File: src/rtl/exu_commit_mc.sv
// ---------------------------------------------------------------------------
// exu_commit_mc
//   Multi-channel in-order commit stage. Up to CMT_CH instructions retire per
//   cycle, with channel 0 the oldest. A committed branch mispredict, or an
//   illegal instruction when TRAP_EN=1, causes a flush. The flush target and
//   its cause are registered. The FSM then holds pipe_flush_req high until the
//   IFU acknowledges it. cmt_cnt counts retired instructions. Instructions
//   that trap are not counted.
//
// Ports
//   clk, rst              clock, synchronous active-high reset
//   alu_cmt_i_valid       per-channel commit request
//   alu_cmt_i_ready       per-channel commit accept (in-order, stalls on flush)
//   alu_cmt_i_imm         branch offsets, channel i at [i*XLEN +: XLEN]
//   alu_cmt_i_bjp         branch/jump flag
//   alu_cmt_i_bjp_prdt    predicted taken
//   alu_cmt_i_bjp_rslv    resolved taken
//   alu_cmt_i_pc          instruction PCs, channel i at [i*PC_SIZE +: PC_SIZE]
//   alu_cmt_i_ilegl       illegal instruction flag
//   nonflush_cmt_ena      channel committed without causing a flush
//   pipe_flush_req        registered flush request to IFU
//   pipe_flush_ack        IFU flush accept
//   pipe_flush_add_op1/2  flush target addends (target = op1 + op2)
//   flush_cause           0 = branch mispredict, 1 = illegal-instruction trap
//   flush_pulse           flush handshake completes this cycle
//   cmt_cnt               retired-instruction counter (wraps)
// ---------------------------------------------------------------------------
module exu_commit_mc #(
    parameter int                  CMT_CH   = 2,
    parameter int                  XLEN     = 32,
    parameter int                  PC_SIZE  = 32,
    parameter int                  CNT_W    = 64,
    parameter int                  TRAP_EN  = 1,
    parameter logic [PC_SIZE-1:0]  TRAP_VEC = 'h80
) (
    input  logic                      clk,
    input  logic                      rst,
    input  logic [CMT_CH-1:0]         alu_cmt_i_valid,
    output logic [CMT_CH-1:0]         alu_cmt_i_ready,
    input  logic [CMT_CH*XLEN-1:0]    alu_cmt_i_imm,
    input  logic [CMT_CH-1:0]         alu_cmt_i_bjp,
    input  logic [CMT_CH-1:0]         alu_cmt_i_bjp_prdt,
    input  logic [CMT_CH-1:0]         alu_cmt_i_bjp_rslv,
    input  logic [CMT_CH*PC_SIZE-1:0] alu_cmt_i_pc,
    input  logic [CMT_CH-1:0]         alu_cmt_i_ilegl,
    output logic [CMT_CH-1:0]         nonflush_cmt_ena,
    output logic                      pipe_flush_req,
    input  logic                      pipe_flush_ack,
    output logic [PC_SIZE-1:0]        pipe_flush_add_op1,
    output logic [PC_SIZE-1:0]        pipe_flush_add_op2,
    output logic                      flush_cause,
    output logic                      flush_pulse,
    output logic [CNT_W-1:0]          cmt_cnt
);

    typedef enum logic {S_IDLE, S_FLUSH} state_t;

    state_t              state_q, state_d;
    logic [CMT_CH-1:0]   trap_ch;      // channel traps as illegal
    logic [CMT_CH-1:0]   flush_ch;     // channel would cause a flush
    logic [CMT_CH-1:0]   commit;
    logic                in_order;
    logic                flush_hit;
    logic [PC_SIZE-1:0]  op1_d, op2_d;
    logic                cause_d;
    logic [CNT_W-1:0]    cnt_inc;

    assign pipe_flush_req = (state_q == S_FLUSH);

    // Flush classification per channel.
    always_comb begin
        // NOTE: every signal driven here gets a value on every path, so no latch is inferred.
        trap_ch  = '0;
        flush_ch = '0;
        for (int i = 0; i < CMT_CH; i++) begin
            trap_ch[i]  = (TRAP_EN != 0) && alu_cmt_i_ilegl[i];
            flush_ch[i] = (alu_cmt_i_bjp[i] &&
                           (alu_cmt_i_bjp_prdt[i] != alu_cmt_i_bjp_rslv[i])) ||
                          trap_ch[i];
        end
    end

    // In-order acceptance. A channel is ready only when every older channel
    // is valid and none of them flushes. Nothing is accepted in FLUSH or
    // during reset.
    always_comb begin
        alu_cmt_i_ready = '0;
        in_order        = !rst && (state_q == S_IDLE);
        for (int i = 0; i < CMT_CH; i++) begin
            in_order           = in_order && alu_cmt_i_valid[i];
            alu_cmt_i_ready[i] = in_order;
            in_order           = in_order && !flush_ch[i];
        end
    end

    assign commit           = alu_cmt_i_valid & alu_cmt_i_ready;
    assign nonflush_cmt_ena = commit & ~flush_ch & {CMT_CH{~pipe_flush_req}};
    assign flush_pulse      = pipe_flush_req & pipe_flush_ack & ~rst;

    // Flush target from the lowest committed flush-causing channel. The ready
    // chain guarantees at most one such channel per cycle. The first-hit guard
    // keeps that intent explicit.
    always_comb begin
        flush_hit = 1'b0;
        op1_d     = pipe_flush_add_op1;
        op2_d     = pipe_flush_add_op2;
        cause_d   = flush_cause;
        cnt_inc   = '0;
        for (int i = 0; i < CMT_CH; i++) begin
            cnt_inc = cnt_inc + CNT_W'(commit[i] & ~trap_ch[i]);
            if (commit[i] && flush_ch[i] && !flush_hit) begin
                flush_hit = 1'b1;
                if (trap_ch[i]) begin
                    op1_d   = TRAP_VEC;
                    op2_d   = '0;
                    cause_d = 1'b1;
                end else if (alu_cmt_i_bjp_rslv[i]) begin
                    op1_d   = alu_cmt_i_pc[i*PC_SIZE +: PC_SIZE];
                    op2_d   = PC_SIZE'($signed(alu_cmt_i_imm[i*XLEN +: XLEN]));
                    cause_d = 1'b0;
                end else begin
                    op1_d   = alu_cmt_i_pc[i*PC_SIZE +: PC_SIZE];
                    op2_d   = PC_SIZE'(4);
                    cause_d = 1'b0;
                end
            end
        end
    end

    always_comb begin
        state_d = state_q;
        case (state_q)
            S_IDLE:  if (flush_hit)   state_d = S_FLUSH;
            S_FLUSH: if (flush_pulse) state_d = S_IDLE;
            default: state_d = S_IDLE;
        endcase
    end

    always_ff @(posedge clk) begin
        // NOTE: sequential state uses non-blocking assignments so that every flop samples pre-edge values.
        if (rst) begin
            state_q            <= S_IDLE;
            pipe_flush_add_op1 <= '0;
            pipe_flush_add_op2 <= '0;
            flush_cause        <= 1'b0;
            cmt_cnt            <= '0;
        end else begin
            state_q <= state_d;
            cmt_cnt <= cmt_cnt + cnt_inc;
            if (flush_hit) begin
                pipe_flush_add_op1 <= op1_d;
                pipe_flush_add_op2 <= op2_d;
                flush_cause        <= cause_d;
            end
        end
    end

endmodule

File: config.mk
export PLATFORM = ihp-sg13g2
export DESIGN_NAME = exu_commit_mc
export DESIGN_NICKNAME = d
export VERILOG_FILES = /design/src/rtl/exu_commit_mc.sv
export SDC_FILE = /design/constraint.sdc
export NUM_CORES = 1
export LEC_CHECK = 0
export BUFFER_PORTS_ARGS = -buffer_cell sg13g2_buf_4
export CAP_MARGIN = 20
export CORE_UTILIZATION = 40
export CTS_BUF_LIST = sg13g2_buf_4 sg13g2_buf_8 sg13g2_buf_16
export CTS_CLUSTER_SIZE = 4
export DETAILED_ROUTE_END_ITERATION = 8
export PLACE_DENSITY = 0.73
export SLEW_MARGIN = 30
export SYNTH_ARGS = -nofsm -noshare
export SYNTH_HDL_FRONTEND = slang
export SYNTH_SLANG_ARGS = --single-unit
File: constraint.sdc
create_clock -name clk -period 1.26 [get_ports clk]
set_input_delay 0.252 -clock clk [delete_from_list [all_inputs] [get_ports clk]]
set_output_delay 0.252 -clock clk [all_outputs]
set_load 0.005 [all_outputs]
==> results of run 1 <==
## timing repair
action,in CTS,in global routing
endpoints found under the setup margin,104,131
setup buffers,25,13
hold endpoints to repair,0,0
hold buffers,0,0
gates resized for setup,61,57
pin swaps,61,104
## how the worst min path moves through the flow
stage                                                   start                             endpoint  slack, ps  cells after the start
after floorplan                      flush_cause$_SDFFE_PP0P_             flush_cause$_SDFFE_PP0P_        290                      2
after global placement               flush_cause$_SDFFE_PP0P_             flush_cause$_SDFFE_PP0P_        290                      2
after detailed placement  pipe_flush_add_op2[10]$_SDFFE_PP0P_  pipe_flush_add_op2[10]$_SDFFE_PP0P_        300                      2
after CTS                                      pipe_flush_ack            pipe_flush_req$_SDFF_PP0_         30                      2
after global routing                           pipe_flush_ack            pipe_flush_req$_SDFF_PP0_         30                      2
final                                          pipe_flush_ack            pipe_flush_req$_SDFF_PP0_         50                      2
## layer usage
layer,GRT usage,up-vias,routed length (um)
Metal1,-,3693,-
Metal2,0.260,3209,19100
Metal3,0.166,141,15600
Metal4,0.00463,2,999
Metal5,0,-,6
## cells in the mapped netlist
master | count | area [um2]
dfrbpq_1 | 130 | 6370
nor2_1 | 124 | 900
nor3_1 | 72 | 653
a221oi_1 | 65 | 943
buf_1 | 36 | 261
xor2_1 | 32 | 464
buf_2 | 25 | 227
xnor2_1 | 24 | 348
nand4_1 | 22 | 240
nand2_1 | 20 | 145
nand3_1 | 20 | 181
and2_1 | 15 | 136
inv_1 | 13 | 70.8
and4_1 | 10 | 145
nor4_1 | 10 | 109
o21ai_1 | 10 | 90.7
and3_1 | 9 | 114
a21oi_1 | 8 | 72.6
nand2b_1 | 7 | 63.5
nor2b_1 | 6 | 54.4
or3_1 | 6 | 76.2
nand3b_1 | 4 | 50.8
nor2_2 | 3 | 32.7
nor4_2 | 3 | 65.3
or2_1 | 3 | 27.2
a21oi_2 | 2 | 29.0
and3_2 | 2 | 25.4
mux2_1 | 2 | 36.3
nand2_2 | 2 | 21.8
nor3_2 | 2 | 32.7
a21o_1 | 1 | 12.7
a22oi_1 | 1 | 10.8
buf_4 | 1 | 14.5
buf_8 | 1 | 23.6
nand2b_2 | 1 | 14.5
or4_1 | 1 | 14.5
tiehi | 1 | 7.26
## power breakdown
group	total (mW)	switching (mW)	internal, mW
combinational	1.05	0.431	0.616
clock	5.30	1.54	3.76
sequential	5.83	0.0513	5.78
## per-stage QoR
step / util / setup TNS, ps / power [mW]
after floorplan: - / -569 / 6.16
after global placement: 0.626 / -24360 / 6.76
after detailed placement: 0.626 / -28330 / 6.78
after CTS: 0.698 / -5560 / 12.1
after global routing: 0.717 / -20540 / 12.5
final: 0.717 / -9750 / 12.2
## worst register-to-register path, delay by kind of cell, from the launching register on
family / cells / stage delay [ps]
compound gates: 1 / 100
simple gates: 5 / 540
buf+inv: 5 / 470
flops: 1 / 170
## state kept, by name, indices dropped and copies added, names as in the netlist
| register | cells |
|---|---|
| flush_cause | 1 |
| cmt_cnt | 64 |
| pipe_flush_req | 1 |
| pipe_flush_add_op2 | 32 |
| pipe_flush_add_op1 | 32 |
## final cells by class
type / instances / area (um2) / share of cell area
repair buffers: 495 / 6870 / 0.325
clock inverters: 2 / 10.9 / 0.000515
flip-flops and latches: 130 / 6370 / 0.302
clock buffers: 49 / 1500 / 0.0712
multi-input cells: 487 / 5340 / 0.253
tie cells: 130 / 943 / 0.0447
inverters: 13 / 83.5 / 0.00395
## cells in the final DEF, fill, tap and decap left out, types with 2 or more instances in the layout
| cell type | netlist | layout |
|---|---|---|
| tiehi | 1 | 130 |
| nand2b_2 | 1 | 2 |
| xor2_1 | 32 | 32 |
| and2_2 | 0 | 3 |
| buf_2 | 25 | 23 |
| inv_1 | 13 | 14 |
| a21oi_2 | 2 | 3 |
| buf_8 | 1 | 75 |
| nor3_2 | 2 | 11 |
| or2_1 | 3 | 3 |
| nor2b_1 | 6 | 5 |
| nor2_1 | 124 | 121 |
| nand2_2 | 2 | 7 |
| mux2_1 | 2 | 2 |
| nor4_2 | 3 | 13 |
| and3_1 | 9 | 7 |
| nand4_1 | 22 | 22 |
| and3_2 | 2 | 4 |
| o21ai_1 | 10 | 10 |
| a221oi_1 | 65 | 65 |
| buf_4 | 1 | 278 |
| nor3_1 | 72 | 63 |
| buf_1 | 36 | 138 |
| dfrbpq_1 | 130 | 129 |
| nor2_2 | 3 | 6 |
| xnor2_1 | 24 | 24 |
| a21oi_1 | 8 | 7 |
| and4_1 | 10 | 9 |
| and2_1 | 15 | 12 |
| nand3_1 | 20 | 20 |
| nand3b_1 | 4 | 4 |
| nand2_1 | 20 | 15 |
| or3_1 | 6 | 6 |
| buf_16 | 0 | 30 |
| nand2b_1 | 7 | 6 |
## kinds of logic (layout without fill, tap and decap cells)
logic type             after synthesis  in the layout
AO/OA/AOI/OAI                       87             87
XOR/XNOR                            56             56
multiplexers                         2              2
flip-flops                         130            130
AND/OR/NAND/NOR                    342            342
other                                1            130
buffers and inverters               76            559
==> results.sh, run 1 <==
export IMPL_cts_num_sinks=130
export IMPL_initial_core_util=0.410
export IMPL_reg2reg_to="pipe_flush_add_op2[30]$_SDFFE_PP0P_"
export IMPL_ant_nets=0
export IMPL_vias=7045
export IMPL_clockRootBuffer="buf_8"
export IMPL_nFillCells=1320
export IMPL_dp_hpwl_um=28000
export IMPL_via_per_inst=5.39
export IMPL_wl_um=35700
export IMPL_synth_cell_types=37
export IMPL_crit_start="pipe_flush_req$_SDFF_PP0_"
export IMPL_worst_path_buf_inv=5
export IMPL_crit_path_end="pipe_flush_add_op2[30]$_SDFFE_PP0P_"
export IMPL_ir_drop_mv=24.7
export IMPL_die_width_um=209
export IMPL_stdcell_area_um2=21100
export IMPL_slew_headroom=0.909
export IMPL_dp_slack_ps=-284
export IMPL_syn_to_final_growth_pct=74.8
export IMPL_p_per_area_nw_per_um2=576
export IMPL_reg2reg_slack_ps=-160
export IMPL_numCtsBuffers=49
export IMPL_synth_comb_area_leader="simple AND/OR/NAND/NOR gates"
export IMPL_drive_gt1_frac=0.351
export IMPL_r2r_start="pipe_flush_req$_SDFF_PP0_"
export IMPL_grt_pass1_wl_um=52700
export IMPL_drc=0
export IMPL_synth_compound_area_share=0.0959
export IMPL_finalNonFillerCells=1306
export IMPL_antenna_found_initial=0
export IMPL_p_leak_nw=733
export IMPL_violations="fanout limit, setup timing"
export IMPL_required_ps=1490
export IMPL_hold_path_class="input port to flip-flop"
export IMPL_r2r_cells=11
export IMPL_dp_cells=1229
export IMPL_critical_path_depth=11
export IMPL_slew_viol_final=0
export IMPL_synthMuxAreaShare=0.00300
export IMPL_cts_tree="built"
export IMPL_io_buffers=275
export IMPL_synthCells=694
export IMPL_die_y_um=209
export IMPL_synth_simple_area_share=0.257
export IMPL_die_area_um2=43600
export IMPL_track_usage=0.105
export IMPL_max_freq_ghz=0.705
export IMPL_setup_ws_ps=-159
export IMPL_drt_initial_drc_count=332
export IMPL_max_cap_violations=0
export IMPL_cts_max_level=5
export IMPL_crit_chain="nand2b_2 -> nor3_2 -> nand2_2 -> buf_1 -> buf_2 -> nor3_2 -> buf_2 -> buf_8 -> buf_1 -> a221oi_1 -> nor3_2"
export IMPL_post_dp_cell_area_um2=18500
export IMPL_worstPathArrival_ps=1650
export IMPL_cp_max_fo=7
export IMPL_grt_overflow=0
export IMPL_yosys_warnings=1
export IMPL_post_route_period_util=1.13
export IMPL_synth_seq_cells=130
export IMPL_fin_skew_ps=7.61
export IMPL_io_pins=276
export IMPL_crit_slowest_cell="dfrbpq_1"
export IMPL_hold_viol=0
export IMPL_path_clk_slew_ps=20
export IMPL_grt_max_degree=17
export IMPL_path_class="flip-flop to flip-flop"
export IMPL_run_status="complete, but fails checks"
export IMPL_synth_area_per_cell_um2=17.4
export IMPL_period_needed_ps=1420
export IMPL_rsz0062_at_grt="yes"
export IMPL_nWellTaps=0
export IMPL_cp_common_cell="nor3_2"
export IMPL_clkLatencyLatePin_ps=370
export IMPL_clk_path_buf_depth=3
export IMPL_grt_pass1_vias=7416
export IMPL_drv_fanout=1
export IMPL_setup_viol=123
export IMPL_syn_area_um2=12100
export IMPL_final_nets=1447
export IMPL_ys_seq_area_frac=0.527
export IMPL_endpoint_kind="flip-flop"
export IMPL_whs_ps=46.5
export IMPL_synth_xor_area_frac=0.0673
export IMPL_worst_path_largest_cell_delay_ps=170
export IMPL_worstMarginPinSlew_ps=227
export IMPL_antenna_cells=0
export IMPL_cp_start_kind="flip-flop"
export IMPL_drtPass1Iterations=5
export IMPL_gp_congestion=0.620
export IMPL_wl_per_cell_um=27.3
export IMPL_core_um2=29500
export IMPL_rows=45
export IMPL_crit_family="simple AND/OR/NAND/NOR gates"
Note: power is estimated with default switching activity, not from simulation.
==> run 2: changes to the inputs <==
--- a/config.mk
+++ b/config.mk
@@ -11,7 +11,8 @@
 export CTS_BUF_LIST = sg13g2_buf_4 sg13g2_buf_8 sg13g2_buf_16
 export CTS_CLUSTER_SIZE = 4
 export DETAILED_ROUTE_END_ITERATION = 8
-export PLACE_DENSITY = 0.73
+export PLACE_DENSITY = 0.7
+export SETUP_SLACK_MARGIN = 0.5
 export SLEW_MARGIN = 30
 export SYNTH_ARGS = -nofsm -noshare
 export SYNTH_HDL_FRONTEND = slang
==> constraint.sdc (replaced) <==
create_clock -name clk -period 1.7 [get_ports clk]
set_input_delay 0.34 -clock clk [delete_from_list [all_inputs] [get_ports clk]]
set_output_delay 0.34 -clock clk [all_outputs]
set_load 0.005 [all_outputs]
==> run 2 against run 1 <==
Effect of this change: the run ends with fanout limit unresolved; routed wire length is 5.9% lower; highest routed layer is now Metal4; register-to-register slack gained 410 ps; first-iteration DRC count is 0.30% lower; combinational power decreased by 33%; final cell count decreased by 4.7%; largest cell class is now flip-flops and latches; clock power fell by 26%; worst hold slack improved by 89 ps; sequential share of layout area up 1.4 points; global-route usage shrank 0.58 points.
==> results.sh, run 2 (synthesis gave the netlist of run 1 again) <==
export IMPL_p_per_area_nw_per_um2=443
export IMPL_r2r_start="pipe_flush_req$_SDFF_PP0_"
export IMPL_min_from="pipe_flush_ack"
export IMPL_hold_path_class="input port to flip-flop"
export IMPL_required_ps=1360
export IMPL_clockRootBuffer="buf_8"
export IMPL_rows=45
export IMPL_top_register="cmt_cnt"
export IMPL_endpoint_kind="primary output"
export IMPL_hold_viol=0
export IMPL_post_route_period_util=0.867
export IMPL_cts_max_level=5
export IMPL_setup_ws_ps=226
export IMPL_grt_pass1_vias=6883
export IMPL_drv_fanout=1
export IMPL_power_mw=8.96
export IMPL_path_class="flip-flop to primary output"
export IMPL_final_setup_tns_ps=0
export IMPL_worst_path_buf_inv=2
export IMPL_numCtsBuffers=49
export IMPL_drc=0
export IMPL_initial_core_util=0.410
export IMPL_cts_tree="built"
export IMPL_antenna_found_initial=0
export IMPL_gp_congestion=0.604
export IMPL_track_usage=0.0992
export IMPL_slew_viol_final=0
export IMPL_slew_headroom=0.897
export IMPL_p_leak_nw=772
export IMPL_die_y_um=209
export IMPL_crit_slowest_cell="dfrbpq_2"
export IMPL_dr_wl_metal4_um=337
export IMPL_worst_path_largest_cell_delay_ps=180
export IMPL_setup_viol=0
export IMPL_largest_reg_flops=64
export IMPL_cp_max_fo=3
export IMPL_worstPathArrival_ps=1130
export IMPL_cts_num_sinks=130
export IMPL_vias=6659
export IMPL_max_cap_violations=0
export IMPL_r2r_cells=10
export IMPL_clkLatencyLatePin_ps=370
export IMPL_final_nets=1386
export IMPL_drive_gt1_frac=0.382
export IMPL_cts_hold_buf=0
export IMPL_final_util=0.686
export IMPL_drtPass1Iterations=4
export IMPL_wl_per_cell_um=26.9
export IMPL_fin_skew_ps=6.96
export IMPL_via_per_inst=5.35
export IMPL_io_buffers=275
export IMPL_clk_path_buf_depth=3
export IMPL_crit_chain="nand2b_2 -> nor3_2 -> nand2_2 -> buf_8 -> nor3_2 -> buf_4"
export IMPL_final_common_cell="buf_4"
export IMPL_reg2reg_to="cmt_cnt[27]$_SDFF_PP0_"
export IMPL_dp_slack_ps=3.42
export IMPL_rsz0062_at_grt="yes"
export IMPL_period_needed_ps=1470
export IMPL_wl_metal2_um=17600
export IMPL_die_width_um=209
export IMPL_dp_hpwl_um=26700
export IMPL_top_regs="cmt_cnt x64, pipe_flush_add_op1 x32, pipe_flush_add_op2 x32"
export IMPL_dr_wl_metal3_um=15600
export IMPL_cp_start_kind="flip-flop"
export IMPL_wl_um=33500
export IMPL_antenna_cells=0
export IMPL_cp_common_cell="nor3_2"
export IMPL_crit_start="pipe_flush_req$_SDFF_PP0_"
export IMPL_io_pins=276
export IMPL_ir_drop_mv=4.33
export IMPL_hold_depth=2
export IMPL_core_um2=29500
export IMPL_syn_to_final_growth_pct=67.3
export IMPL_grt_overflow=0
export IMPL_crit_family="simple AND/OR/NAND/NOR gates"
export IMPL_whs_ps=135
export IMPL_nFillCells=1364
export IMPL_drt_initial_drc_count=331
export IMPL_run_status="complete, but fails checks"
export IMPL_grt_max_degree=17
export IMPL_final_cell_mix="buf_4, tiehi, nor2_1"
export IMPL_grt_pass1_wl_um=49300
export IMPL_holdPathEnd="pipe_flush_req$_SDFF_PP0_"
export IMPL_max_freq_ghz=0.678
export IMPL_worstMarginPinSlew_ps=259
export IMPL_reg2reg_slack_ps=250
export IMPL_die_area_um2=43600
export IMPL_violations="fanout limit"
export IMPL_ant_nets=0
export IMPL_path_clk_slew_ps=20
export IMPL_nWellTaps=0
-- run 2: layout make-up --
cell class                 count  area, um2  area share
tie                          130        943      0.0467
timing repair buffer         434       5860       0.290
multi-input combinational    487       5430       0.268
clock buffer                  49       1500      0.0744
sequential                   130       6390       0.316
inverter                      13       83.5     0.00413
clock inverter                 2       10.9    0.000538
-- run 2: worst max-delay path by stage --
stage | slack (ps) | end | depth (start not counted)
2_1_floorplan | 300 | cmt_cnt[63]$_SDFF_PP0_ | 8
3_3_place_gp | 20 | cmt_cnt[45]$_SDFF_PP0_ | 8
3_5_place_dp | 3 | cmt_cnt[58]$_SDFF_PP0_ | 8
4_1_cts | 170 | nonflush_cmt_ena[1] | 6
5_1_grt | 130 | cmt_cnt[27]$_SDFF_PP0_ | 10
6_report | 230 | nonflush_cmt_ena[1] | 6
-- run 2: repair_timing --
action	CTS	global route
resized for setup	56	74
endpoints found under the setup margin	129	135
setup buffers	30	24
pin swaps	51	89
-- run 2: stage by stage --
| step | cells | instance area (um2) |
|---|---|---|
| after floorplan | 823 | 13600 |
| after global placement | 1140 | 17600 |
| after detailed placement | 1140 | 17600 |
| after CTS | 1221 | 19600 |
| after global routing | 1245 | 20200 |
| final | 1245 | 20200 |
-- run 2: layer usage --
layer   part of all wire  track usage  up-vias
Metal5                 0            0        -
Metal4             0.010     0.000704        0
Metal3              0.46        0.165       72
Metal2              0.53        0.238     3010
Metal1                 -            -     3577
-- run 2: power by group --
group	switching [mW]	internal (mW)	total, mW
registers	0.0390	4.28	4.32
logic	0.301	0.401	0.703
clock network	1.15	2.79	3.94
==> run 3: changes to the inputs <==
--- a/config.mk
+++ b/config.mk
@@ -5,6 +5,7 @@
 export SDC_FILE = /design/constraint.sdc
 export NUM_CORES = 1
 export LEC_CHECK = 0
+export ABC_AREA = 1
 export BUFFER_PORTS_ARGS = -buffer_cell sg13g2_buf_4
 export CAP_MARGIN = 20
 export CORE_UTILIZATION = 40
==> run 3 against run 2 <==
Effect of this change: the flow finishes with violations (fanout limit, setup timing); clock power shrank 1%; non-clock buffer count grew 109; routed wire length grew 10%; critical path depth grew 20; area after synthesis shrank 1.0%; core utilization grew 6.2 points; cell area grew 8.4%; final cell count grew 17%; sequential share of layout area shrank 2.5 points; largest cell class is now buffers.
==> results.sh, run 3 <==
export IMPL_drv_fanout=1
export IMPL_yosysMostFrequentCell="dfrbpq_1"
export IMPL_synth_cell_types=29
export IMPL_cp_start_kind="flip-flop"
export IMPL_clkLatencyLatePin_ps=360
export IMPL_clk_path_buf_depth=3
export IMPL_ir_drop_mv=9.23
export IMPL_rsz0062_at_grt="yes"
export IMPL_via_per_inst=5.24
export IMPL_rows=45
export IMPL_setup_ws_ps=-488
export IMPL_power_mw=9.07
export IMPL_synth_area_per_cell_um2=15.6
export IMPL_drtPass1Iterations=4
export IMPL_nWellTaps=0
export IMPL_hold_depth=2
export IMPL_drive_gt1_frac=0.373
export IMPL_synth_largest_area_cell="dfrbpq_1"
export IMPL_max_freq_ghz=0.457
export IMPL_whs_ps=146
export IMPL_synth_common_cells="dfrbpq_1, a21oi_1, o21ai_1"
export IMPL_largest_reg_flops=64
export IMPL_final_nets=1592
export IMPL_wl_per_cell_um=25.5
export IMPL_path_class="flip-flop to flip-flop"
export IMPL_final_setup_tns_ps=-34570
export IMPL_final_cell_mix="buf_4, buf_1, dfrbpq_1, tiehi, o21ai_1"
export IMPL_initial_core_util=0.408
export IMPL_synthTopCellsByArea="dfrbpq_1, a21oi_1, o21ai_1, a22oi_1, nor3_1"
export IMPL_path_clk_slew_ps=30
export IMPL_grt_pass1_wl_um=53600
export IMPL_p_leak_nw=685
export IMPL_antenna_cells=0
export IMPL_top_regs="cmt_cnt x64, pipe_flush_add_op1 x32, pipe_flush_add_op2 x32"
export IMPL_grt_overflow=0
export IMPL_track_usage=0.109
export IMPL_hold_path_class="input port to flip-flop"
export IMPL_die_width_um=208
export IMPL_cts_hold_buf=0
export IMPL_r2r_start="pipe_flush_req$_SDFF_PP0_"
export IMPL_synthMuxAreaShare=0
export IMPL_slew_viol_final=0
export IMPL_final_common_cell="buf_4"
export IMPL_run_status="complete, but fails checks"
export IMPL_worstMarginPinSlew_ps=290
export IMPL_yosys_warnings=1
export IMPL_syn_to_final_growth_pct=83.2
export IMPL_required_ps=1930
export IMPL_dp_slack_ps=-525
export IMPL_cts_num_sinks=130
export IMPL_fin_skew_ps=4.89
export IMPL_reg2reg_to="cmt_cnt[0]$_SDFF_PP0_"
export IMPL_drc=0
export IMPL_ys_seq_area_frac=0.533
export IMPL_cp_max_fo=3
export IMPL_top_register="cmt_cnt"
export IMPL_period_needed_ps=2190
export IMPL_holdPathEnd="pipe_flush_req$_SDFF_PP0_"
export IMPL_cts_max_level=5
export IMPL_max_cap_violations=0
export IMPL_syn_area_um2=12000
export IMPL_io_pins=276
export IMPL_slew_headroom=0.884
export IMPL_synthCells=768
export IMPL_cts_tree="built"
export IMPL_synth_seq_cells=130
export IMPL_r2r_cells=26
export IMPL_die_y_um=208
export IMPL_violations="fanout limit, setup timing"
export IMPL_reg2reg_slack_ps=-490
export IMPL_drt_initial_drc_count=365
export IMPL_synth_simple_area_share=0.185
export IMPL_endpoint_kind="flip-flop"
export IMPL_vias=7610
export IMPL_io_buffers=275
export IMPL_ant_nets=0
export IMPL_clockRootBuffer="buf_8"
export IMPL_synth_xor_area_frac=0.0218
export IMPL_grt_pass1_vias=7776
export IMPL_setup_viol=125
export IMPL_die_area_um2=43200
export IMPL_p_per_area_nw_per_um2=414
export IMPL_grt_max_degree=17
export IMPL_post_route_period_util=1.29
export IMPL_synth_top_cell_area_share=0.533
export IMPL_gp_congestion=0.615
export IMPL_antenna_found_initial=0
export IMPL_min_from="pipe_flush_ack"
export IMPL_numCtsBuffers=49
export IMPL_hold_viol=0
export IMPL_core_um2=29300
export IMPL_wl_um=37000
export IMPL_worstPathArrival_ps=2420
export IMPL_final_util=0.748
export IMPL_synth_comb_area_leader="compound AO/OA/AOI/OAI gates"
export IMPL_dp_hpwl_um=27700
export IMPL_synth_compound_area_share=0.197
export IMPL_synth_ff_type="dfrbpq_1"
-- run 3: cell types whose count changed after synthesis, sizes merged, moves of 10 or more --
cell / change
a22oi: +61
o21ai: +77
nor3: -14
nand4: -11
a221oi: -63
xnor2: -12
a21oi: +83
xor2: -26
inv: +64
buf: -23
nor2: -60
and2: -12
and4: -10
nand2: +45
-- run 3: report_power, final --
group	total [mW]	internal [mW]	switching (mW)
clock	3.90	2.79	1.12
combinational	0.824	0.505	0.319
sequential	4.34	4.29	0.0461
-- run 3: area by class of cell --
| class | count | area, um2 |
|---|---|---|
| fillers | 1255 | 7400 |
| repair buffers | 543 | 7340 |
| flip-flops and latches | 130 | 6370 |
| multi-input cells | 520 | 5260 |
| clock buffers | 49 | 1500 |
| tie cells | 130 | 943 |
| inverters | 77 | 484 |
| clock inverters | 2 | 10.9 |
-- run 3: how the worst max path moves through the flow --
| stage | slack [ps] | endpoint | cells past startpoint | startpoint |
|---|---|---|---|---|
| final | -490 | cmt_cnt[0]$_SDFF_PP0_ | 26 | pipe_flush_req$_SDFF_PP0_ |
| after global routing | -650 | cmt_cnt[0]$_SDFF_PP0_ | 26 | pipe_flush_req$_SDFF_PP0_ |
| after global placement | -430 | cmt_cnt[60]$_SDFF_PP0_ | 19 | rst |
| after CTS | -220 | cmt_cnt[0]$_SDFF_PP0_ | 26 | pipe_flush_req$_SDFF_PP0_ |
| after detailed placement | -520 | cmt_cnt[61]$_SDFF_PP0_ | 18 | rst |
| after floorplan | -490 | cmt_cnt[62]$_SDFF_PP0_ | 18 | rst |
-- run 3: routing by layer --
layer	routed length (um)	GRT usage	vias to the layer above
Metal5	0	0	-
Metal4	1110	0.00103	0
Metal3	16000	0.178	173
Metal2	19900	0.266	3398
Metal1	-	-	4039
-- run 3: worst max-delay path, stage by stage (launching register included) --
cell and delay, ps:
dfrbpq_1 180, inv_2 30, nand3_1 100, nor2_2 100
nand3_1 130, nor2b_2 80, buf_1 90, buf_2 80
buf_2 70, buf_1 60, buf_1 60, buf_1 60
buf_1 60, buf_1 70, buf_2 70, buf_2 60
buf_2 60, buf_2 70, buf_1 60, buf_1 60
buf_1 60, buf_1 70, buf_1 80, buf_1 70
buf_1 60, o21ai_1 70, nor2b_1 90
-- run 3: repair_timing --
| item | in CTS | in global routing |
|---|---|---|
| pin swaps | 33 | 28 |
| resized for setup | 114 | 80 |
| setup buffers | 75 | 31 |
| endpoints found under the setup margin | 131 | 141 |
-- run 3: cell families (layout without fill, tap and decap cells) --
| family | after synthesis | after routing |
|---|---|---|
| flip-flops | 130 | 130 |
| XOR/XNOR | 18 | 18 |
| buffers and inverters | 117 | 671 |
| AO/OA/AOI/OAI | 246 | 246 |
| AND/OR/NAND/NOR | 256 | 256 |
| other | 1 | 130 |
-- run 3: through the flow --
step,instances,cell area [um2]
final,1451,21900
after global routing,1451,21900
after CTS,1420,21200
after detailed placement,1294,18200
after global placement,1294,18200
after floorplan,897,13300
